<file path="src/rtl/mux_serial_ctrl_pkg.sv">
// Shared types and helpers for the 64:1 mux serializer.
package mux_serial_ctrl_pkg;

  localparam int WORD_W  = 64;
  localparam int SEL_W   = 6;
  localparam int MAX_LEN = WORD_W;

  typedef enum logic {
    ST_IDLE = 1'b0,
    ST_SEND = 1'b1
  } state_t;

  // Map an offered length onto 1..MAX_LEN; 0 and anything above MAX_LEN mean a full word.
  function automatic logic [SEL_W:0] clamp_len(input logic [SEL_W:0] len);
    if ((len == '0) || (len > (SEL_W+1)'(MAX_LEN)))
      return (SEL_W+1)'(MAX_LEN);
    else
      return len;
  endfunction

endpackage

</file>
<file path="src/rtl/mux_serial_ctrl_mux.sv">
// Shared 64:1 bit-select mux.
module Mux_64x1 #(
  parameter int DATA_WIDTH = 64,
  parameter int SEL_WIDTH  = 6
) (
  input  logic [DATA_WIDTH-1:0] i_data,
  input  logic [SEL_WIDTH-1:0]  i_sel,
  output logic                  o_bit
);

  assign o_bit = i_data[i_sel];

endmodule

</file>
<file path="src/rtl/mux_serial_ctrl.sv">
// Parallel-to-serial controller around the 64:1 select mux.
//
//   state   | meaning
//   --------+----------------------------------------------------------
//   ST_IDLE | no word held, in_ready high, out_valid low
//   ST_SEND | presenting word_q[sel_q]; advances on each accepted beat
module mux_serial_ctrl
  import mux_serial_ctrl_pkg::*;
#(
  parameter int DATA_WIDTH = WORD_W,
  parameter int SEL_WIDTH  = SEL_W
) (
  input  logic                  clk,
  input  logic                  rst_n,
  input  logic                  flush,
  input  logic                  in_valid,
  output logic                  in_ready,
  input  logic [DATA_WIDTH-1:0] in_data,
  input  logic [SEL_WIDTH:0]    in_len,
  input  logic                  in_msb_first,
  output logic                  out_valid,
  input  logic                  out_ready,
  output logic                  out_bit,
  output logic                  out_last,
  output logic                  busy,
  output logic [SEL_WIDTH-1:0]  sel_dbg
);

  state_t                r_state;
  state_t                w_state_nxt;
  logic [DATA_WIDTH-1:0] r_word;
  logic [SEL_WIDTH-1:0]  r_rem;
  logic [SEL_WIDTH-1:0]  r_sel;
  logic                  r_dir;

  logic                  w_mux_bit;
  logic                  w_send;
  logic                  w_last;
  logic                  w_beat;
  logic                  w_accept;
  logic [SEL_WIDTH:0]    w_len_c;
  logic [SEL_WIDTH-1:0]  w_len_m1;

  assign w_send   = (r_state == ST_SEND);
  assign w_last   = w_send && (r_rem == '0);
  assign w_beat   = w_send && out_ready;
  assign w_accept = in_valid && in_ready;
  assign w_len_c  = clamp_len(in_len);
  assign w_len_m1 = SEL_WIDTH'(w_len_c - 1'b1);

  Mux_64x1 #(
    .DATA_WIDTH (DATA_WIDTH),
    .SEL_WIDTH  (SEL_WIDTH)
  ) u_mux (
    .i_data (r_word),
    .i_sel  (r_sel),
    .o_bit  (w_mux_bit)
  );

  // State register.
  always_ff @(posedge clk or negedge rst_n) begin
    if (!rst_n) r_state <= ST_IDLE;
    else        r_state <= w_state_nxt;
  end

  // Next state: flush wins; a last beat reloads if a new word arrives on the same edge.
  always_comb begin
    w_state_nxt = r_state;
    if (flush) begin
      w_state_nxt = ST_IDLE;
    end else begin
      case (r_state)
        ST_IDLE: if (w_accept) w_state_nxt = ST_SEND;
        ST_SEND: if (w_beat && w_last) w_state_nxt = w_accept ? ST_SEND : ST_IDLE;
        default: w_state_nxt = ST_IDLE;
      endcase
    end
  end

  // Outputs are decoded from registers only, except in_ready which follows the sink handshake.
  always_comb begin
    out_valid = 1'b0;
    out_bit   = 1'b0;
    out_last  = 1'b0;
    busy      = 1'b0;
    in_ready  = 1'b0;
    if (w_send) begin
      out_valid = 1'b1;
      out_bit   = w_mux_bit;
      out_last  = w_last;
      busy      = 1'b1;
      in_ready  = out_ready && w_last;
    end else begin
      in_ready  = 1'b1;
    end
    if (flush) in_ready = 1'b0;
  end

  assign sel_dbg = r_sel;

  // Word, remaining count, direction and select: load on acceptance, step on non-last beats.
  always_ff @(posedge clk or negedge rst_n) begin
    if (!rst_n) begin
      r_word <= '0;
      r_rem  <= '0;
      r_sel  <= '0;
      r_dir  <= 1'b0;
    end else if (w_accept) begin
      r_word <= in_data;
      r_rem  <= w_len_m1;
      r_dir  <= in_msb_first;
      r_sel  <= in_msb_first ? w_len_m1 : '0;
    end else if (w_beat && !w_last) begin
      r_rem  <= r_rem - 1'b1;
      r_sel  <= r_dir ? (r_sel - 1'b1) : (r_sel + 1'b1);
    end
  end

endmodule

</file>
<file path="config.mk">
export PLATFORM = ihp-sg13g2
export DESIGN_NAME = mux_serial_ctrl
export DESIGN_NICKNAME = d
export VERILOG_FILES = /design/src/rtl/mux_serial_ctrl_pkg.sv /design/src/rtl/mux_serial_ctrl_mux.sv /design/src/rtl/mux_serial_ctrl.sv
export SDC_FILE = /design/constraint.sdc
export NUM_CORES = 1
export LEC_CHECK = 0
export BUFFER_PORTS_ARGS = -buffer_cell sg13g2_buf_4
export CORE_MARGIN = 18
export CORE_UTILIZATION = 44
export CTS_BUF_LIST = sg13g2_buf_2
export DETAILED_ROUTE_END_ITERATION = 7
export HOLD_SLACK_MARGIN = 0.05
export PLACE_DENSITY = 0.75
export SLEW_MARGIN = 20
export SYNTH_ARGS = -nofsm -noshare
export SYNTH_HDL_FRONTEND = slang
export SYNTH_HIERARCHICAL = 1
export SYNTH_SLANG_ARGS = --single-unit
export TNS_END_PERCENT = 20
</file>
<file path="constraint.sdc">
create_clock -name clk -period 1.71 [get_ports clk]
set_input_delay 0.342 -clock clk [delete_from_list [all_inputs] [get_ports clk]]
set_output_delay 0.342 -clock clk [all_outputs]
set_load 0.02 [all_outputs]
</file>
Word level (Yosys, flattened, before mapping) --
Cells that the tools add are included.
Word-level totals: bits in registers 78, input bits 77, output and inout bits 11, logic and storage cells 41
Cells by class: $add $sub $neg 4, magnitude comparators 2, mux-type cells 18, bitwise operators 1, reductions and logical operators 11
Operators with widths (count):
- 6-bit two-way mux | 7
- 6-bit by 1-bit subtractor with 6-bit output, second input constant | 3
- 1-bit two-way mux | 9
- 7-bit greater-than comparator, second input constant | 1
- 7-bit logical NOT | 1
- 6-bit by 7-bit < comparator with 1-bit output, second input constant | 1
- 6-bit by 1-bit adder with 6-bit output, second input constant | 1
- 1-bit binary-select mux with 6-bit select | 1
- 1-bit logical AND | 6
- 6-bit logical NOT | 1
- 1-bit case mux with 2 select lines | 1
- 2-bit nonzero test | 1
- 1-bit logical NOT | 1
- 1-bit logical OR | 1
- 1-bit inverter | 1

Depth between registers and ports, before layout --
depth in word-level cells 10, gate-level depth with buffers 8, gate-level depth less buffers 5

Hierarchy --
The synthesis kept the hierarchy.
By module, submodules not included:
- mux_serial_ctrl | times used 1, cells an instance 272, area each 6424.7 sq um, seq. area each 3821.1 sq um
- Mux_64x1 | times used 1, cells an instance 43, area each 1025.0 sq um, seq. area each 0.0 sq um

Worst setup path after synthesis --
OpenSTA, ideal clock, no wires.
path type reg-to-output, from reg r_sel[0], in the netlist sel_dbg[0], to out out_bit, arrival 1.208 ns, required time 1.368 ns, slack 0.160 ns, cell stages (with the launch flop) 7, path buffers 1, cell sequence dfrbpq_1 > buf_8 > mux4_1 > mux4_1 > nand2b_1 > a21o_1 > and2_1
Between the ends: word-level cells in the longest chain between the ends 3
Ends and longest elaborated chain:
- start, declared | line mux_serial_ctrl.sv:33 | logic [SEL_WIDTH-1:0] r_sel;
- start signal, assigned | line mux_serial_ctrl.sv:112 | r_sel <= in_msb_first ? w_len_m1 : '0;
- start signal, assigned | line mux_serial_ctrl.sv:115 | r_sel <= r_dir ? (r_sel - 1'b1) : (r_sel + 1'b1);
- 1-bit binary-select mux with 6-bit select | line mux_serial_ctrl_mux.sv:11 | assign o_bit = i_data[i_sel];
- 1-bit two-way mux (not written as such) | line mux_serial_ctrl_mux.sv:11
- named net w_mux_bit | line mux_serial_ctrl.sv:36 | logic w_mux_bit;
- 1-bit two-way mux | line mux_serial_ctrl.sv:87 | if (w_send) begin
- end, declared | line mux_serial_ctrl.sv:23 | output logic out_bit,
The timed path passes the listed nets, and every way through them passes these cells. The select of a mux whose other input is x is not followed.

Worst setup path after layout --
from reg r_sel[2], in the netlist sel_dbg[2], to out out_bit
Same word-level chain as after synthesis.

==> run_results.csv <==
group,metric,value,unit
status,status,"finished, violations left",
status,failed_checks,"fanout limit, setup timing",
sta,period_minus_slack,1.80,ns
sta,relSlewSlack,87.1,%
clock_network,cts.path.max_buffers,2,
synthesis,ys_seq_elements,78,
detailed_routing,ant_nets,0,
finish,diodes,0,
synthesis,syn_avg_cell_area,23.7,µm²
sta,timing.final.hold_violations,0,
grt,grt_pass1_wl,21600,µm
finish,syn2layout_area_growth,19.5,%
synthesis,ys_types,35,
clock_network,ctsHoldBuffers,0,
floorplanning,dieArea,27600,µm²
grt,grt_max_degree,17,
grt,grt_pass1_vias,3139,
synthesis,syn_area,7450,µm²
hold_path,min_path_type,"input pin to flip-flop",
power,ir_drop,10300,µV
sta,report.final.slew_viol_count,0,
setup_path,critical_path_class,"flip-flop to primary output",
placement,dp_slack,0.114,ns
floorplanning,fp.dieH,166,µm
finish,design_area,8900,µm²
detailed_routing,vias_per_cell,6.41,
clock_network,htreeDepth,4,
synthesis,synth_cells,315,
placement,dp.cells,426,
power,fin_total_pwr,5.24,mW
floorplanning,die_x,166,µm
setup_path,cp-end-kind,"primary output",
placement,routabilityCongestion,0.526,
floorplanning,n_tap_cell,0,
finish,fill_cells,886,
finish,fin_nets,525,
hold_path,worstHoldStart,"flush",
floorplanning,io_pins,88,
power,power.density,588,nW/µm²
clock_network,tritoncts,"built",
sta,fin_skew,0.00985,ns
setup_path,cp-start-kind,"flip-flop",
detailed_routing,drc,0,
clock_network,path_clk_slew,0.06,ns
finish,final_cells,448,
setup_path,ff2ff_path_depth,7,
hold_path,holdPathEnd,"r_state",
setup_path,r2r-start,"r_rem[0]",
sta,rsz0062_at_grt,"true",
sta,max_freq,556,MHz
sta,setup_violations,1,
setup_path,reg2reg_to,"sel_dbg[0]",
flow_run,max-cap-violations,0,
sta,fin_tns_setup,-0.0897,ns
placement,hpwl,11200,µm
power,p_leak,551,nW
sta,fin_ws,-0.0897,ns
synthesis,ys_warn_count,4,
setup_path,regToRegSetupSlack,0.21,ns
floorplanning,core_area,16700,µm²
detailed_routing,num_vias,2872,
detailed_routing,firstDrtPassIters,4,
floorplanning,start_util,44.7,%
sta,worst_pin_slew,0.324,ns
clock_network,clock_latency,0.33,ns
grt,grt-ovfl-total,0,
placement,port_buffers,87,
clock_network,cts_made_buffers,17,
detailed_routing,drtIter0Drc,209,
setup_path,cp_max_fo,4,
sta,whs,0.141,ns
floorplanning,rows,34,
hold_path,min_path_cells,2,
finish,post-route-util,53.4,%
placement,placed_area,8690,µm²
finish,layout-drive-gt1-share,29.5,%
grt,antenna_found_initial,0,
synthesis,syn_nets,392,
grt,grt.total_usage,6.94,%
sta,drv_fanout,1,
clock_network,cts_num_sinks,78,
synthesis,synth-seq-area-share,51.3,%
detailed_routing,wl_per_cell,31.0,µm
setup_path,crit_arrival,1.46,ns
clock_network,cts_root_buf,"buf_2",
detailed_routing,wirelength,13900,µm
setup_path,required,1.37,ns
sta,timing.final.crit_share,105,%
[layout make-up]
class / instances / area, µm² / share of cell area (%)
clock buffers: 17 / 154 / 1.73
clock inverters: 2 / 10.9 / 0.122
inverters: 8 / 43.5 / 0.489
multi-input cells: 210 / 3110 / 34.9
flip-flops and latches: 78 / 3830 / 43.0
repair buffers: 133 / 1760 / 19.8
[routing by layer]
metal,routed length (µm),GRT usage [%]
Metal5,0,0
Metal4,320,0.131
Metal3,6300,11.1
Metal2,7250,17.3
[worst max-delay path, cell delays in order, from the launching register on]
cell and delay (ns):
dfrbpq_2 0.23, buf_2 0.10, mux4_1 0.22, a221oi_1 0.15
a221oi_1 0.12, a21o_1 0.15, and2_1 0.09, buf_4 0.08
[report_power, final]
group          switching, mW  internal [mW]  total [mW]
clock                  0.390          0.197       0.587
combinational          0.560          0.926        1.49
sequential             0.207           2.96        3.16
[timing repair]
action	4_1_cts	5_1_grt
setup buffers	3	0
cloned	0	0
gates resized for setup	5	0
endpoints found under the setup margin	1	1
pin swaps	2	2
[cell usage in the layout (no fill, tap or decap)]
cell type  count
a21oi_1        6
nor2b_1        8
or2_1          1
dfrbpq_2       3
nand3_1       14
nand2_1       20
mux2_1        63
buf_1         29
nor4_1         1
nand2b_1       2
nand3b_1       2
a221oi_1       4
buf_4         87
buf_8          9
nor4_2         1
dfrbpq_1      75
and2_1         5
buf_2         25
a21o_1         4
mux4_1        17
nor3_2         1
or3_1          2
and3_1         1
a21oi_2        1
or4_1          2
xor2_1         3
o21ai_1       15
a22oi_1        6
inv_1         10
nor2_1        12
or4_2          2
xnor2_1        2
nor3_1         3
mux2_2         3
nand4_1        9
[how the worst max path moves through the flow]
stage | to | from | slack (ns)
after floorplan | out_bit | sel_dbg[0] | 0.16
after global placement | out_bit | sel_dbg[2] | 0.15
after detailed placement | out_bit | sel_dbg[2] | 0.11
after CTS | out_bit | sel_dbg[2] | -0.14
after global routing | out_bit | sel_dbg[2] | -0.24
final | out_bit | sel_dbg[2] | -0.09
[Yosys cell counts]
| cell | instances | area, µm² |
|---|---|---|
| nor4_1 | 1 | 10.9 |
| mux2_2 | 3 | 59.9 |
| buf_4 | 1 | 14.5 |
| o21ai_1 | 15 | 136 |
| buf_2 | 1 | 9.07 |
| a21oi_1 | 6 | 54.4 |
| nor3_2 | 1 | 16.3 |
| or2_1 | 1 | 9.07 |
| or3_1 | 2 | 25.4 |
| mux4_1 | 17 | 648 |
| a21o_1 | 4 | 50.8 |
| buf_16 | 4 | 181 |
| a22oi_1 | 6 | 65.1 |
| a21oi_2 | 1 | 14.5 |
| dfrbpq_1 | 78 | 3820 |
| nor2b_1 | 8 | 72.6 |
| nor4_2 | 1 | 21.8 |
| xor2_1 | 3 | 43.5 |
| nand2_1 | 20 | 145 |
| nand4_1 | 9 | 98.0 |
| or4_2 | 2 | 32.7 |
| inv_1 | 8 | 43.5 |
| mux2_1 | 63 | 1140 |
| nand2b_1 | 2 | 18.1 |
| or4_1 | 2 | 29.0 |
| nor2_1 | 12 | 87.1 |
| buf_8 | 11 | 259 |
| and2_1 | 5 | 45.4 |
| nor3_1 | 3 | 27.2 |
| xnor2_1 | 2 | 29.0 |
| a221oi_1 | 4 | 58.1 |
| and3_1 | 1 | 12.7 |
| nand3b_1 | 2 | 25.4 |
| buf_1 | 2 | 14.5 |
| nand3_1 | 14 | 127 |
[flip-flops by register name, indices dropped and copies added, names as in the netlist]
signal / cells
r_dir: 1
r_rem: 6
r_state: 1
r_word: 64
sel_dbg: 6
[logic make-up after synthesis]
group	Yosys count	synth area share [%]
muxes	83	24.8
buffers and inverters	27	7.01
and+or+nand+nor	86	10.8
DFF	78	51.3
xor gates and xnor gates	5	0.974
AOI/OAI and AO/OA	36	5.09
(Power assumes the default switching activity.)
